--- src/rtl/shift_rotate_issue.sv ---
// Command FIFO feeding the combinational ShiftRotate datapath, plus a registered
// result stage with its own valid/ready handshake and pass-through tag.
module shift_rotate_issue #(
  parameter int DEPTH = 4
) (
  input  logic                     clk,
  input  logic                     rst,
  input  logic                     flush,
  input  logic                     cmd_valid,
  output logic                     cmd_ready,
  input  logic [31:0]              cmd_data,
  input  logic [4:0]               cmd_amount,
  input  logic                     cmd_direction,
  input  logic                     cmd_type,
  input  logic [3:0]               cmd_tag,
  output logic [31:0]              sr_data_in,
  output logic [4:0]               sr_rotate_amount,
  output logic                     sr_rotate_direction,
  output logic                     sr_rotate_type,
  input  logic [31:0]              sr_data_out,
  output logic                     res_valid,
  input  logic                     res_ready,
  output logic [31:0]              res_data,
  output logic [3:0]               res_tag,
  output logic [$clog2(DEPTH):0]   count
);

  localparam int AW = $clog2(DEPTH);
  localparam int CW = AW + 1;
  localparam int EW = 32 + 5 + 1 + 1 + 4;

  logic [AW-1:0] wr_ptr_reg, rd_ptr_reg;
  logic [CW-1:0] count_reg, count_next;
  logic          res_valid_reg;
  logic [31:0]   res_data_reg;
  logic [3:0]    res_tag_reg;
  logic [EW-1:0] entries [DEPTH];
  logic [EW-1:0] head;
  logic          push, issue;

  assign cmd_ready = (count_reg < CW'(DEPTH)) & ~flush;
  assign push      = cmd_valid & cmd_ready;
  assign issue     = (count_reg != '0) & (~res_valid_reg | res_ready);

  // Each entry is its own register so reset can clear storage asynchronously.
  genvar gi;
  generate
    for (gi = 0; gi < DEPTH; gi++) begin : g_entry
      logic [EW-1:0] entry_reg;
      always_ff @(posedge clk or posedge rst) begin
        if (rst)
          entry_reg <= '0;
        else if (push && (wr_ptr_reg == AW'(gi)))
          entry_reg <= {cmd_data, cmd_amount, cmd_direction, cmd_type, cmd_tag};
      end
      assign entries[gi] = entry_reg;
    end
  endgenerate

  assign head                = entries[rd_ptr_reg];
  assign sr_data_in          = head[42:11];
  assign sr_rotate_amount    = head[10:6];
  assign sr_rotate_direction = head[5];
  assign sr_rotate_type      = head[4];

  always_comb begin
    count_next = count_reg;
    case ({push, issue})
      2'b10:   count_next = count_reg + CW'(1);
      2'b01:   count_next = count_reg - CW'(1);
      default: count_next = count_reg;
    endcase
  end

  // Flush clears occupancy and result validity but leaves res_data/res_tag intact.
  always_ff @(posedge clk or posedge rst) begin
    if (rst) begin
      wr_ptr_reg    <= '0;
      rd_ptr_reg    <= '0;
      count_reg     <= '0;
      res_valid_reg <= 1'b0;
      res_data_reg  <= '0;
      res_tag_reg   <= '0;
    end else if (flush) begin
      wr_ptr_reg    <= '0;
      rd_ptr_reg    <= '0;
      count_reg     <= '0;
      res_valid_reg <= 1'b0;
    end else begin
      count_reg <= count_next;
      if (push)
        wr_ptr_reg <= wr_ptr_reg + AW'(1);
      if (issue) begin
        rd_ptr_reg    <= rd_ptr_reg + AW'(1);
        res_data_reg  <= sr_data_out;
        res_tag_reg   <= head[3:0];
        res_valid_reg <= 1'b1;
      end else if (res_valid_reg && res_ready) begin
        res_valid_reg <= 1'b0;
      end
    end
  end

  assign res_valid = res_valid_reg;
  assign res_data  = res_data_reg;
  assign res_tag   = res_tag_reg;
  assign count     = count_reg;

endmodule

--- config.mk ---
export PLATFORM = ihp-sg13g2
export DESIGN_NAME = shift_rotate_issue
export DESIGN_NICKNAME = d
export VERILOG_FILES = /design/src/rtl/shift_rotate_issue.sv
export SDC_FILE = /design/constraint.sdc
export NUM_CORES = 1
export LEC_CHECK = 0
export ABC_AREA = 1
export BUFFER_PORTS_ARGS = -buffer_cell sg13g2_buf_2
export CELL_PAD_IN_SITES_DETAIL_PLACEMENT = 1
export CELL_PAD_IN_SITES_GLOBAL_PLACEMENT = 2
export CORE_ASPECT_RATIO = 0.6
export CORE_UTILIZATION = 40
export CTS_BUF_LIST = sg13g2_buf_16
export CTS_CLUSTER_SIZE = 8
export DETAILED_ROUTE_END_ITERATION = 6
export GPL_ROUTABILITY_DRIVEN = 0
export PLACE_DENSITY_LB_ADDON = 0.05
export SYNTH_ARGS = -nofsm -noshare
export SYNTH_HDL_FRONTEND = slang
export SYNTH_SLANG_ARGS = --single-unit
--- constraint.sdc ---
create_clock -name clk -period 6.4 [get_ports clk]
set_clock_uncertainty 0.1 [all_clocks]
set_input_delay 0 -clock clk [delete_from_list [all_inputs] [get_ports clk]]
set_output_delay 0 -clock clk [all_outputs]
set_load 0.05 [all_outputs]
--- ihp-sg13g2_excerpts/config.mk ---
# From ihp-sg13g2/config.mk (excerpt)
# A value set with ?= is a default, which the design's own settings replace.
export DONT_USE_CELLS += \
sg13g2_lgcp_1 \
sg13g2_sighold \
sg13g2_slgcp_1 \
sg13g2_dfrbp_2
export CORE_MARGIN ?= 17.5
export PLACE_DENSITY ?= 0.65
export MIN_ROUTING_LAYER    ?= Metal2
export MAX_ROUTING_LAYER    ?= Metal5
--- ihp-sg13g2_excerpts/tech.lef ---
# From ihp-sg13g2/lef/sg13g2_tech.lef (excerpt)
LAYER Metal1
  TYPE ROUTING ;
  DIRECTION HORIZONTAL ;
  PITCH 0.42 ;
  WIDTH 0.16 ;
END Metal1
LAYER Metal2
  TYPE ROUTING ;
  DIRECTION VERTICAL ;
  PITCH 0.48 ;
  WIDTH 0.20 ;
END Metal2
LAYER Metal3
  TYPE ROUTING ;
  DIRECTION HORIZONTAL ;
  PITCH 0.42 ;
  WIDTH 0.20 ;
END Metal3
LAYER Metal4
  TYPE ROUTING ;
  DIRECTION VERTICAL ;
  PITCH 0.48 ;
  WIDTH 0.20 ;
END Metal4
LAYER Metal5
  TYPE ROUTING ;
  DIRECTION HORIZONTAL ;
  PITCH 0.42 ;
  WIDTH 0.20 ;
END Metal5
# From ihp-sg13g2/lef/sg13g2_stdcell.lef (excerpt)
SITE CoreSite
  CLASS CORE ;
  SIZE 0.48 BY 3.78 ;
END CoreSite
--- ihp-sg13g2_excerpts/setRC.tcl ---
# From ihp-sg13g2/setRC.tcl (excerpt)
# Resistance in kohm and capacitance in pF, per um of wire. Final timing uses extracted values instead.
set_layer_rc -layer Metal2 -resistance 2.53519E-03 -capacitance 1.69121E-04
set_layer_rc -layer Metal3 -resistance 1.54329E-03 -capacitance 1.82832E-04
set_layer_rc -layer Metal4 -resistance 6.31424E-04 -capacitance 1.66454E-04
set_layer_rc -layer Metal5 -resistance 6.84051E-04 -capacitance 8.57431E-05
set_wire_rc -signal -resistance 2.07259E-03 -capacitance 1.73072E-04
set_wire_rc -clock -resistance 2.48603E-03 -capacitance 1.44812E-04
--- ihp-sg13g2_excerpts/cells.lib ---
/* An excerpt, not the whole library; the values are those that the flow read. Cells: for some kinds
   of gate, the type with the most instances after synthesis (run 1). Some cells of the worst setup
   path after synthesis (run 1) are included. Delay tables are given for some arcs of that path, cut
   to the rows and columns near its slews and loads. Everything else is left out. */
/* ihp-sg13g2/lib/sg13g2_stdcell_typ_1p20V_25C.lib */
library (sg13g2_stdcell_typ_1p20V_25C) {
  delay_model : table_lookup;
  capacitive_load_unit (1,pf);
  leakage_power_unit : "1pW";
  time_unit : "1ns";
  voltage_unit : "1V";
  nom_temperature : 25;
  nom_voltage : 1.2;
  operating_conditions (sg13g2_stdcell_typ_1p20V_25C) {
    process : 1;
    temperature : 25;
    voltage : 1.2;
  }
  lu_table_template (TIMING_DELAY_7x7ds1) {
    variable_1 : input_net_transition;
    variable_2 : total_output_net_capacitance;
  }
  cell (sg13g2_buf_4) {
    area : 14.5152;
    pin (X) {
      direction : "output";
      function : "A";
      max_capacitance : 1.2;
      timing () {
        related_pin : "A";
        timing_sense : positive_unate;
        timing_type : combinational;
        cell_fall (TIMING_DELAY_7x7ds1) {
          index_1 ("0.0186, 0.0966");
          index_2 ("0.001, 0.0936, 0.156");
          values ( \
            "0.0624446, 0.126646, 0.162059", \
            "0.0998451, 0.165055, 0.200625" \
          );
        }
      }
    }
    pin (A) {
      direction : "input";
      capacitance : 0.00370215;
    }
  }
  cell (sg13g2_dfrbpq_1) {
    area : 48.9888;
    cell_leakage_power : 510.516;
    pin (Q) {
      direction : "output";
      function : "IQ";
      max_capacitance : 0.3;
      timing () {
        related_pin : "CLK";
        timing_sense : non_unate;
        timing_type : rising_edge;
        cell_fall (TIMING_DELAY_7x7ds1) {
          index_1 ("0.0186, 0.0966");
          index_2 ("0.0234, 0.039, 0.0648");
          values ( \
            "0.209118, 0.243731, 0.300859", \
            "0.246853, 0.281603, 0.338701" \
          );
        }
      }
    }
    pin (CLK) {
      direction : "input";
      capacitance : 0.00276968;
    }
    pin (D) {
      direction : "input";
      capacitance : 0.00141962;
    }
    pin (RESET_B) {
      direction : "input";
      capacitance : 0.00508666;
    }
    ff (IQ,IQN) {
      clear : "RESET_B'";
      clocked_on : "CLK";
      next_state : "D";
    }
  }
  cell (sg13g2_inv_4) {
    area : 10.8864;
    pin (Y) {
      direction : "output";
      function : "!(A)";
      max_capacitance : 1.2;
      timing () {
        related_pin : "A";
        timing_sense : negative_unate;
        timing_type : combinational;
        cell_rise (TIMING_DELAY_7x7ds1) {
          index_1 ("0.0966, 0.174");
          index_2 ("0.001, 0.0936");
          values ( \
            "0.031066, 0.126824", \
            "0.0379709, 0.16034" \
          );
        }
      }
    }
    pin (A) {
      direction : "input";
      capacitance : 0.0112211;
    }
  }
  cell (sg13g2_nand2_1) {
    area : 7.2576;
    cell_leakage_power : 81.2456;
    pin (Y) {
      direction : "output";
      function : "!(A*B)";
      max_capacitance : 0.3;
    }
    pin (A) {
      direction : "input";
      capacitance : 0.00288593;
    }
    pin (B) {
      direction : "input";
      capacitance : 0.00297812;
    }
  }
  cell (sg13g2_nand3_1) {
    area : 9.072;
    pin (Y) {
      direction : "output";
      function : "!(A*B*C)";
      max_capacitance : 0.3;
      timing () {
        related_pin : "A";
        timing_sense : negative_unate;
        timing_type : combinational;
        cell_fall (TIMING_DELAY_7x7ds1) {
          index_1 ("0.0186, 0.0966");
          index_2 ("0.001, 0.0234");
          values ( \
            "0.0439296, 0.180243", \
            "0.0694206, 0.217081" \
          );
        }
      }
    }
    pin (A) {
      direction : "input";
      capacitance : 0.00287977;
    }
    pin (B) {
      direction : "input";
      capacitance : 0.00300949;
    }
    pin (C) {
      direction : "input";
      capacitance : 0.00297917;
    }
  }
  cell (sg13g2_nor2_2) {
    area : 10.8864;
    pin (Y) {
      direction : "output";
      function : "!(A+B)";
      max_capacitance : 0.3;
      timing () {
        related_pin : "B";
        timing_sense : negative_unate;
        timing_type : combinational;
        cell_rise (TIMING_DELAY_7x7ds1) {
          index_1 ("0.174, 0.3294");
          index_2 ("0.039, 0.0648, 0.108");
          values ( \
            "0.212425, 0.289809, 0.415365", \
            "0.266687, 0.354271, 0.486423" \
          );
        }
      }
    }
    pin (A) {
      direction : "input";
      capacitance : 0.00580332;
    }
    pin (B) {
      direction : "input";
      capacitance : 0.00560432;
    }
  }
  cell (sg13g2_o21ai_1) {
    area : 9.072;
    cell_leakage_power : 126.64;
    pin (Y) {
      direction : "output";
      function : "!((A1+A2)*B1)";
      max_capacitance : 0.3;
    }
    pin (A1) {
      direction : "input";
      capacitance : 0.00337155;
    }
    pin (A2) {
      direction : "input";
      capacitance : 0.0033406;
    }
    pin (B1) {
      direction : "input";
      capacitance : 0.00320963;
    }
  }
}
# ---- Yosys cells after proc, flatten, opt, wreduce, memory -nomap -nowiden
# Cells that the tools add are included.
# W data, S select, Z words.
dict set report totals {
  reg_bits 216
  latch_bits 0
  ramBits 0
  romBits 0
  in_bits 80
  out_inout_bits 80
  mem_count 0
}
dict set report op_classes {
  add_sub_neg 4
  multipliers 0
  n_div 0
  n_lt_le_gt_ge 2
  n_eq_ne 5
  shifts 0
  muxes 12
  bitwise_logic 7
  n_reduce_logical 12
}
# operator n
set ops {}
lappend ops {{$bmux W43 S2} 1}
lappend ops {{$mux W43} 2}
lappend ops {{$reduce_bool A3 Y1} 3}
lappend ops {{$mux W2} 4}
lappend ops {{$eq A2 B2 Y1 const B} 3}
lappend ops {{$pmux W3 S2} 1}
lappend ops {{$logic_and A1 B1 Y1} 5}
lappend ops {{$add A2 B1 Y2 const B} 2}
lappend ops {{$eq A2 B1 Y1 const B} 2}
lappend ops {{$reduce_bool A2 Y1} 2}
lappend ops {{$add A3 B1 Y3 const B} 1}
lappend ops {{$and A1 B1 Y1} 3}
lappend ops {{$ge A3 B3 Y1 const B} 1}
lappend ops {{$lt A3 B3 Y1 const B} 1}
lappend ops {{$mux W1} 3}
lappend ops {{$mux W3} 1}
lappend ops {{$not A2 Y3} 1}
lappend ops {{$sub A3 B1 Y3 const B} 1}
lappend ops {{$logic_not A2 Y1} 1}
lappend ops {{$not A1 Y1} 2}
lappend ops {{$reduce_and A2 Y1} 1}
lappend ops {{$or A1 B1 Y1} 1}

# ---- Logic depth before layout (Yosys ltp)
# Gate-level depths: netlist (run 1).
dict set report depth {
  depth_word 6
  ltp_mapped 9
  mapped_depth_nobuf 9
}

# ---- Worst setup path before layout (run 1)
# No wires, ideal clock.
dict set report synth_path {
  kind {flip-flop to flip-flop}
  from {register count_reg[2], in the netlist count[2]}
  to {register g_entry[3].entry_reg[0]}
  arrival_time_ns 1.123
  required_time_ns 6.174
  path_slack_ns 5.051
  stages_incl_launch_ff 9
  n_path_buf 3
  cell_sequence {dfrbpq_1 nor2_2 nand2_2 inv_4 nand3_1 buf_4 buf_8 buf_8 o21ai_1}
}
dict set report synth_via {
  elab_chain_len 4
}
# item line_no
set synth_rtl {}
lappend synth_rtl {{from (decl)} 33} ;# logic [CW-1:0] count_reg, count_next;
lappend synth_rtl {{from (signal assigned)} 90} ;# count_reg <= count_next;
lappend synth_rtl {{$lt A3 B3 Y1} 41} ;# assign cmd_ready = (count_reg < CW'(DEPTH)) & ~flush;
lappend synth_rtl {{$and A1 B1 Y1} 41}
lappend synth_rtl {{net cmd_ready} 10} ;# output logic cmd_ready,
lappend synth_rtl {{$and A1 B1 Y1} 42} ;# assign push = cmd_valid & cmd_ready;
lappend synth_rtl {{$logic_and A1 B1 Y1} 53} ;# else if (push && (wr_ptr_reg == AW'(gi)))
lappend synth_rtl {{to (signal assigned)} 54} ;# entry_reg <= {cmd_data, cmd_amount, cmd_direction, cmd_type, cmd_tag};
lappend synth_rtl {{to (decl)} 49} ;# logic [EW-1:0] entry_reg;
# The timed path passes the listed nets, and every way through them passes these cells.
# A chain may end at the register's enable or synchronous reset.

# ---- Use of the excerpt's cells after synthesis (run 1)
# cell_type n area_um2
set synth_cells_by_type {}
lappend synth_cells_by_type {nand2_1 258 1872.5}
lappend synth_cells_by_type {dfrbpq_1 216 10581.6}
lappend synth_cells_by_type {o21ai_1 189 1714.6}
lappend synth_cells_by_type {buf_4 8 116.1}
lappend synth_cells_by_type {nand3_1 6 54.4}
lappend synth_cells_by_type {nor2_2 2 21.8}
lappend synth_cells_by_type {inv_4 1 10.9}
lappend synth_cells_by_type {{types not in the excerpt (14)} 345 3478.5}
lappend synth_cells_by_type {{all cells} 1025 17850.4}

# ---- Worst setup path after synthesis (run 1), arc by arc
# No wires, ideal clock.
dict set report synth_path_start {
  kind {flip-flop to flip-flop}
  launch_clk_at_ns 0.0000
}
# cell_type arc edges input_slew_ns load_cap_pF cell_delay_ns out_arrival_ns
set synth_path_arcs {}
lappend synth_path_arcs {dfrbpq_1 {CLK -> Q} {rise -> fall} 0.0000 0.0610 0.2835 0.2835}
lappend synth_path_arcs {nor2_2 {B -> Y} {fall -> rise} 0.1908 0.0557 0.2690 0.5525}
lappend synth_path_arcs {nand2_2 {A -> Y} {rise -> fall} 0.2580 0.0170 0.1276 0.6801}
lappend synth_path_arcs {inv_4 {A -> Y} {fall -> rise} 0.0994 0.0177 0.0487 0.7288}
lappend synth_path_arcs {nand3_1 {A -> Y} {rise -> fall} 0.0394 0.0036 0.0666 0.7954}
lappend synth_path_arcs {buf_4 {A -> X} {fall -> fall} 0.0599 0.0187 0.0946 0.8900}
lappend synth_path_arcs {buf_8 {A -> X} {fall -> fall} 0.0306 0.0508 0.0863 0.9763}
lappend synth_path_arcs {buf_8 {A -> X} {fall -> fall} 0.0347 0.0315 0.0815 1.0578}
lappend synth_path_arcs {o21ai_1 {A2 -> Y} {fall -> rise} 0.0278 0.0014 0.0649 1.1227}
dict set report synth_path_end {
  arrival_time_ns 1.1227
  required_time_ns 6.1735
  path_slack_ns 5.0508
}

==> summary.md, run 1 <==
| Metric | Value |
|---|---|
| Status | finished, final reports clean |
| Ports | between 150 and 200 |
| Commonest cells after routing, fill and taps aside | nand2_1, dfrbpq_1, o21ai_1 |
| Metal3 WL | between 15 and 20 mm |
| Syn nets | between 1000 and 1500 |
| Final hold vios | 0 |
| Lkg Pwr | ~1400 nW |
| Crit path required time | roughly 6400 ps |
| DRT Wirelength | ~38 mm |
| Clock sink count | ~220 |
| HPWL after DPL | between 20 and 30 mm |
| Clk root buf | buf_16 |
| Tcrit/Tclk final | between 30% and 40% |
| Drt wl/cell | between 20 and 30 µm |
| Pins over their fanout limit | 0 |
| Metal4 wire len | 118 µm |
| Yosys warnings | 1 |
| Largest net degree at the start of global routing | 9 |
| Final core occ | around 51% |
| Final setup fails | 0 |
| Slew margin rel. | a little over four fifths |
| CP Max Fanout | 8 |
| Die Ht | approximately 200 µm |
| Yosys cell types | 21 |
| Detail Route Antenna Nets | 0 |
| Core Area | approximately 0.043 mm² |
| Power per cell area | approximately 260 mW/mm² |
| Initial Utilization | 41.3% |
| CTS tree | built |
| Setup bufs post-CTS | 0 |
| H-tree levels | 2 |
| Tmin final | approximately 2000 ps |
| WL Metal2 | just under 20 mm |
| Top cells by area, synth | dfrbpq_1, nand2_1, o21ai_1, a21oi_1, mux2_1 |
| RSZ-0062 raised after global routing | no |
| Antenna Cells | 0 |
| Synth top area share | roughly three fifths |
| Gr usage total | under 10% |
| Vias in the first global route | about 8700 |
| CP Class | primary input to asynchronous set/reset pin |
| Post-synthesis instance area | approximately 0.018 mm² |
| Maxcap violations | 0 |
| First-pass GRT wire length | 58.7 mm |
| Die W | slightly above 300 µm |
| Seq/Total Area, Yosys | about three fifths |
| Share of cells above drive strength 1 | roughly 15% |
| Clock transition at path regs | approximately 20 ps |
| Setup crit start kind | primary input |
| Synth area leader | dfrbpq_1 |
| DR vias | 7847 |
| Max reg flops | ~170 |
| Input/output buffers | ~160 |
| Initial DRC count | between 200 and 300 |
| Die ar. | ~0.06 mm² |
| Antenna violations before repair | 0 |
| TAP cells | 0 |
| Tightest Hold Check Type | flop to flop |
| Setup TNS | 0 ps |
| Commonest non-fill, non-tap cell in the layout | nand2_1 |
| Drt first pass iters | 4 |
| Bufs on Longest Clock Path | 3 |
| CP endpoint kind | asynchronous set/reset pin |
| TritonCTS buffer count | 32 |
| Vias per cell | slightly below 6 |
| Worst vdd ir | 6.20 mV |
| Syn_area_per_cell | about 17 µm² |
| Cells after synthesis | just over 1000 |
| Gr ovfl total | 0 |
| Layout Nets | 1397 |
| Achievable Freq | about 0.50 GHz |
| Seq cells post-synth | around 220 |
| Skew-Pair Late Insertion Delay | between 200 and 250 ps |
| Critical path arrival | 1980 ps |
| Row Count | 42 |
| Slew Viols, Final | 0 |
| DRC | 0 |
| Highest Signal Layer | Metal4 |
| Slew @ Worst Pin | 376 ps |
| Layout area overhead | 22.3% |
-- Yosys cell counts --
cell,instances
buf_4,8
o21ai_1,189
inv_1,56
buf_8,18
nor2_2,2
nor2_1,13
nand2_2,4
inv_2,2
inv_4,1
a22oi_1,39
nand2b_2,1
or2_1,1
nand2_1,258
nor3_1,1
nand3b_1,1
dfrbpq_1,216
buf_1,52
buf_2,32
nand3_1,6
mux2_1,36
a21oi_1,89
-- per-layer routing --
| layer | vias to the layer above | global-route usage (%) |
|---|---|---|
| Metal5 | - | 0 |
| Metal4 | 0 | 0 |
| Metal3 | 25 | 14.0 |
| Metal2 | 3682 | 18.3 |
| Metal1 | 4140 | - |
-- through the flow --
stage / std cells / instance area (µm²) / total power [mW] / setup WS (ps) / hold WS, ps
final: 1316 / 21800 / 5.69 / 4380 / 186
after global routing: 1316 / 21800 / 5.96 / 4210 / 168
after CTS: 1316 / 21800 / 5.73 / 4370 / 167
after detailed placement: 1203 / 19000 / 4.55 / 4450 / 82.5
after global placement: 1203 / 19000 / 4.53 / 4470 / 77.3
after floorplan: 1025 / 17900 / 4.11 / 2430 / -47.3
-- timing repair --
action	CTS	global route
hold buffers	80	0
resized for setup	0	0
endpoints found under the hold margin	214	0
-- worst paths after layout --
check	start	endpoint	slack (ps)	cells after the start
worst max-delay path	rst	g_entry[1].entry_reg[23]	4380	9
worst min-delay path	g_entry[2].entry_reg[31]	g_entry[2].entry_reg[31]	190	2
worst max register to register	count[2]	g_entry[0].entry_reg[11]	4660	10
worst min register to register	g_entry[2].entry_reg[31]	g_entry[2].entry_reg[31]	190	2
max in group clk	rd_ptr_reg[0]	sr_data_in[3]	4490	8
min in group asynchronous	rst	g_entry[0].entry_reg[14]	350	3
-- critical path: stages --
cell and delay [ps]:
dlygate4sd3_1 360, buf_2 70, inv_1 120, buf_1 240, buf_1 230, buf_1 200, buf_1 240, buf_1 240
buf_1 270
-- where the power goes --
part	internal [mW]	total [mW]	switching [mW]
Sequential	2.63	2.83	0.196
Combinational	0.560	1.72	1.16
Clock	0.750	1.14	0.388
Total	3.94	5.69	1.74
-- cells by family after synthesis --
group / share of synthesized area, %
flops: 59.3
simple gates: 11.9
mux: 3.66
buf+inv: 8.62
compound gates: 16.5
-- cell type report --
type	instances	area [µm²]
Fill cell	2822	21400
Sequential cell	216	10600
Multi-Input combinational cell	640	5730
Timing Repair Buffer	368	3690
Clock buffer	33	1500
Inverter	59	330
Power figures use the tool's default switching activity.
==> run 2, diff against run 1 <==
- CORE_UTILIZATION: 40 -> 34
- clock period: 6.4 -> 1.81 ns (I/O delays scaled with it)
==> run 2 against run 1 <==
Effect of this change:
- global-route usage decreased by 0.59 points
- largest power group unchanged
- die area increased by 15%
- clock-buffer cell count unchanged
- non-clock buffer count increased by 17
- first-iteration DRC count decreased by 25%
- register-to-register slack got worse by 4300 ps
- final cell count increased by 1.3%
- sequential power increased to 3.5 times the previous value
- cell area increased by 0.91%
==> summary.md, run 2 (same netlist as run 1, synthesis figures left out) <==
| Metric | Value |
|---|---|
| Status | finished, final reports clean |
| Die ar. | roughly 0.070 mm² |
| Tcrit/Tclk final | 88.3% |
| Final setup fails | 0 |
| Setup crit start kind | flop |
| RSZ-0062 raised after global routing | no |
| Worst vdd ir | 23.1 mV |
| HPWL after DPL | roughly 30 mm |
| Clock share of power | ~20% |
| Slew @ Worst Pin | 325 ps |
| Core Area | around 0.051 mm² |
| Hold Slack | approximately 180 ps |
| Flop pwr share | between 40% and 50% |
| Pins over their fanout limit | 0 |
| Initial DRC count | 196 |
| CP Class | flop to primary output |
| Gr usage total | ~7.4% |
| Switching pwr | 6.25 mW |
| Fill cells | around 3500 |
| Final hold vios | 0 |
| CTS tree | built |
| Total power draw | roughly 20 mW |
| CP endpoint kind | primary output |
| DRC | 0 |
| DP Area | 0.0192 mm² |
| Comb pwr share | 30.4% |
| Antenna violations before repair | 0 |
| Achievable Freq | about 0.63 GHz |
| Post-cts gate resize count | 0 |
| Bufs on Longest Clock Path | 3 |
| Skew-Pair Late Insertion Delay | 250 ps |
| Antenna Cells | 0 |
| Drt wl/cell | 29.9 µm |
| Vias per cell | between 5 and 6 |
| CP Max Fanout | 8 |
| TAP cells | 0 |
| Die W | 331 µm |
| Initial Utilization | a little over a third |
| Maxcap violations | 0 |
| Layout area overhead | 23.4% |
| Critical path arrival | 1500 ps |
| DRT Wirelength | between 30 and 40 mm |
| Vias in the first global route | roughly 9000 |
| Commonest cells after routing, fill and taps aside | nand2_1, dfrbpq_1, o21ai_1 |
| Lkg Pwr | approximately 1900 nW |
| Detail Route Antenna Nets | 0 |
| Cell Int Power | 14.0 mW |
| Share of cells above drive strength 1 | around 17% |
| Clock sink count | ~220 |
| Clock transition at path regs | ~20 ps |
| Tightest Hold Check Type | flop to flop |
| Largest net degree at the start of global routing | 9 |
| H-tree levels | 2 |
| Reg-to-reg slack, setup | roughly 360 ps |
| Row Count | 46 |
| Input/output buffers | approximately 160 |
| Die Ht | ~210 µm |
| Clk root buf | buf_16 |
| Gr ovfl total | 0 |
| Drt first pass iters | 4 |
| Ports | 160 |
| Slew margin rel. | 87.1% |
| Commonest non-fill, non-tap cell in the layout | nand2_1 |
| Setup TNS | 0 ps |
| Post-route design area | 0.0220 mm² |
| Power per cell area | between 900 and 1000 mW/mm² |
| TritonCTS buffer count | 32 |
| Sw Ratio | between 30 and 40% |
| Max reg flops | 172 |
| Layout Nets | 1414 |
| DR vias | roughly 7800 |
| First-pass GRT wire length | 61.5 mm |
| Crit path required time | 1710 ps |
| Slew Viols, Final | 0 |
| Tmin final | around 1600 ps |
-- run 2: cell types whose count changed in the layout (fill, tap and decap cells not counted), sizes merged --
cell | before | now
buf | 321 | 338
-- run 2: area by class of cell --
type / instances / area [µm²] / share of cell area, %
flip-flops and latches: 216 / 10600 / 48.0
multi-input cells: 640 / 5730 / 26.0
inverters: 59 / 336 / 1.52
repair buffers: 385 / 3880 / 17.6
clock buffers: 33 / 1500 / 6.80
-- run 2: power by group through the flow --
| stage | clock network, mW | logic [mW] | registers (mW) |
|---|---|---|---|
| after floorplan | 0 | 3.90 | 10.6 |
| after global placement | 0 | 6.09 | 10.1 |
| after detailed placement | 0 | 6.15 | 10.1 |
| after CTS | 4.14 | 6.28 | 10.0 |
| after global routing | 4.29 | 6.78 | 10.2 |
| final | 4.06 | 6.16 | 10.0 |
-- run 2: final timing paths --
check	startpoint	end	depth (start not counted)
max	rd_ptr_reg[0]	sr_data_in[26]	6
min	g_entry[2].entry_reg[24]	g_entry[2].entry_reg[24]	2
max reg2reg	count[2]	g_entry[0].entry_reg[12]	7
min reg2reg	g_entry[2].entry_reg[24]	g_entry[2].entry_reg[24]	2
max in group asynchronous	rst	g_entry[3].entry_reg[3]	6
min in group asynchronous	rst	g_entry[0].entry_reg[0]	3
-- run 2: worst max-delay path, stage by stage, from the launching register on --
cell and delay [ps]:
dfrbpq_1 250, buf_1 220, buf_1 190, buf_1 190
a21oi_1 90, a22oi_1 120, buf_2 180
-- run 2: per-stage QoR --
step                util [%]  instances  setup slack, ps
floorplan                  -       1025              461
global placement        37.4       1220              394
detailed placement      37.4       1220              335
CTS                     42.9       1333              113
global route            42.9       1333             15.6
finish                  42.9       1333              212
-- run 2: timing repair --
action | 4_1_cts | 5_1_grt
hold endpoints to repair | 214 | 0
setup buffers | 0 | 0
hold buffers | 80 | 0
-- run 2: metal layers --
| metal | routed length (µm) | track usage, % |
|---|---|---|
| Metal2 | 20200 | 16.1 |
| Metal3 | 19600 | 13.6 |
| Metal4 | 47 | 0 |
| Metal5 | 0 | 0 |
==> run 3, diff against run 2 <==
- CORE_MARGIN: unset -> 22
- RECOVER_POWER: unset -> 50
==> run 3 against run 2 <==
Effect of this change:
- maximum frequency down 2.0%
- via count up 0.94%
- cell area decreased by 0.35%
- sequential share of layout area rose by 0.17 points
- routed wire length increased by 1.1%
- highest routed layer unchanged
- power fell by 0.41%
- combinational power decreased by 2%
- register-to-register slack barely moved
- clock power about the same
==> summary.md, run 3 (same netlist as run 1, synthesis figures left out) <==
| Metric | Value |
|---|---|
| Vias in the first global route | ~9000 |
| Final hold vios | 0 |
| Worst r2r path cells | 7 |
| Tmin final | ~1600 ps |
| Slew margin rel. | ~86% |
| Antenna Cells | 0 |
| Tcrit/Tclk final | between 90% and 100% |
| Die Ht | approximately 220 µm |
| Lkg Pwr | approximately 1900 nW |
| Total power draw | between 20 and 25 mW |
| Initial DRC count | around 230 |
| Ports | 160 |
| Bufs on Longest Clock Path | 3 |
| DRT Wirelength | 40.3 mm |
| Clk root buf | buf_16 |
| First-pass GRT wire length | just over 60 mm |
| Clock sink count | between 200 and 250 |
| Critical path arrival | ~1500 ps |
| Commonest non-fill, non-tap cell in the layout | nand2_1 |
| Finished Layout Cells | 1332 |
| HPWL after DPL | 30.8 mm |
| Layout area overhead | 22.9% |
| CP endpoint kind | primary output |
| Drt wl/cell | between 30 and 40 µm |
| Setup TNS | 0 ps |
| Post-cts gate resize count | 0 |
| Largest net degree at the start of global routing | 9 |
| Gr ovfl total | 0 |
| Cts hold-fix bufs | 80 |
| H-tree levels | 2 |
| DRC | 0 |
| Achievable Freq | about 0.6 GHz |
| Setup crit start kind | flop |
| DR vias | around 8000 |
| Pins over their fanout limit | 0 |
| Share of cells above drive strength 1 | a little over an eighth |
| RSZ-0062 raised after global routing | no |
| Core Area | 0.0514 mm² |
| Skew-Pair Late Insertion Delay | 250 ps |
| Final setup fails | 0 |
| TritonCTS buffer count | 32 |
| CP Max Fanout | 8 |
| Crit path required time | approximately 1700 ps |
| Commonest cells after routing, fill and taps aside | nand2_1, dfrbpq_1, o21ai_1 |
| Detail Route Antenna Nets | 0 |
| Clock transition at path regs | ~30 ps |
| Worst vdd ir | slightly above 7 mV |
| Antenna violations before repair | 0 |
| Slew @ Worst Pin | about 350 ps |
| Worst Hold Path Cells | 2 |
| Die W | about 340 µm |
| Initial Utilization | about a third |
| CP Class | flop to primary output |
| Setup bufs post-CTS | 0 |
| Layout Nets | between 1000 and 1500 |
| Placed instance count | roughly 1200 |
| Die ar. | 0.0753 mm² |
| Power per cell area | 918 mW/mm² |
| Row Count | 46 |
| Tightest Hold Check Type | flop to flop |
| Drt first pass iters | 4 |
| Max reg flops | between 150 and 200 |
| Input/output buffers | ~160 |
| Status | finished, final reports clean |
| Vias per cell | around 6 |
| Gr usage total | just under 7% |
| TAP cells | 0 |
| Slew Viols, Final | 0 |
| Maxcap violations | 0 |
| CTS tree | built |
[run 3: cell type report]
type | instances | area, µm²
Fill cell | 3428 | 29500
Sequential cell | 216 | 10600
Multi-Input combinational cell | 640 | 5720
Timing Repair Buffer | 384 | 3820
Clock buffer | 33 | 1500
Inverter | 59 | 330
[run 3: power breakdown]
| group | total, mW | switching, mW | internal [mW] |
|---|---|---|---|
| Clock | 4.09 | 1.43 | 2.65 |
| Combinational | 6.04 | 4.12 | 1.92 |
| Sequential | 10.0 | 0.708 | 9.31 |
| Total | 20.1 | 6.26 | 13.9 |
[run 3: through the flow]
| stage | cell area [µm²] | setup slack (ps) | hold slack (ps) | util, % |
|---|---|---|---|---|
| after CTS | 22100 | 95.2 | 155 | 42.9 |
| after floorplan | 17900 | 461 | -47.3 | - |
| after global placement | 19300 | 385 | 78.4 | 37.5 |
| after global routing | 21900 | 2.89 | 163 | 42.7 |
| after detailed placement | 19300 | 342 | 75.4 | 37.5 |
| final | 21900 | 179 | 187 | 42.7 |
[run 3: final timing paths]
kind,end,from,slack [ps]
worst max register to register,g_entry[3].entry_reg[30],count[2],350
min in group asynchronous,g_entry[0].entry_reg[8],rst,400
worst max-delay path,sr_data_in[1],rd_ptr_reg[1],180
worst min register to register,g_entry[0].entry_reg[22],g_entry[0].entry_reg[22],190
max in group asynchronous,g_entry[0].entry_reg[38],rst,420
worst min-delay path,g_entry[0].entry_reg[22],g_entry[0].entry_reg[22],190
[run 3: routing by layer]
| layer | track usage (%) | routed length, µm | vias up |
|---|---|---|---|
| Metal5 | 0 | 0 | - |
| Metal4 | 0 | 87 | 0 |
| Metal3 | 12.4 | 19400 | 23 |
| Metal2 | 15.7 | 20800 | 3660 |
| Metal1 | - | - | 4178 |
[run 3: worst max-delay path, stage by stage, from the launching register on]
cell,delay [ps]
dfrbpq_1,260
inv_1,290
buf_1,260
buf_1,150
a21oi_1,50
a22oi_1,110
buf_2,170
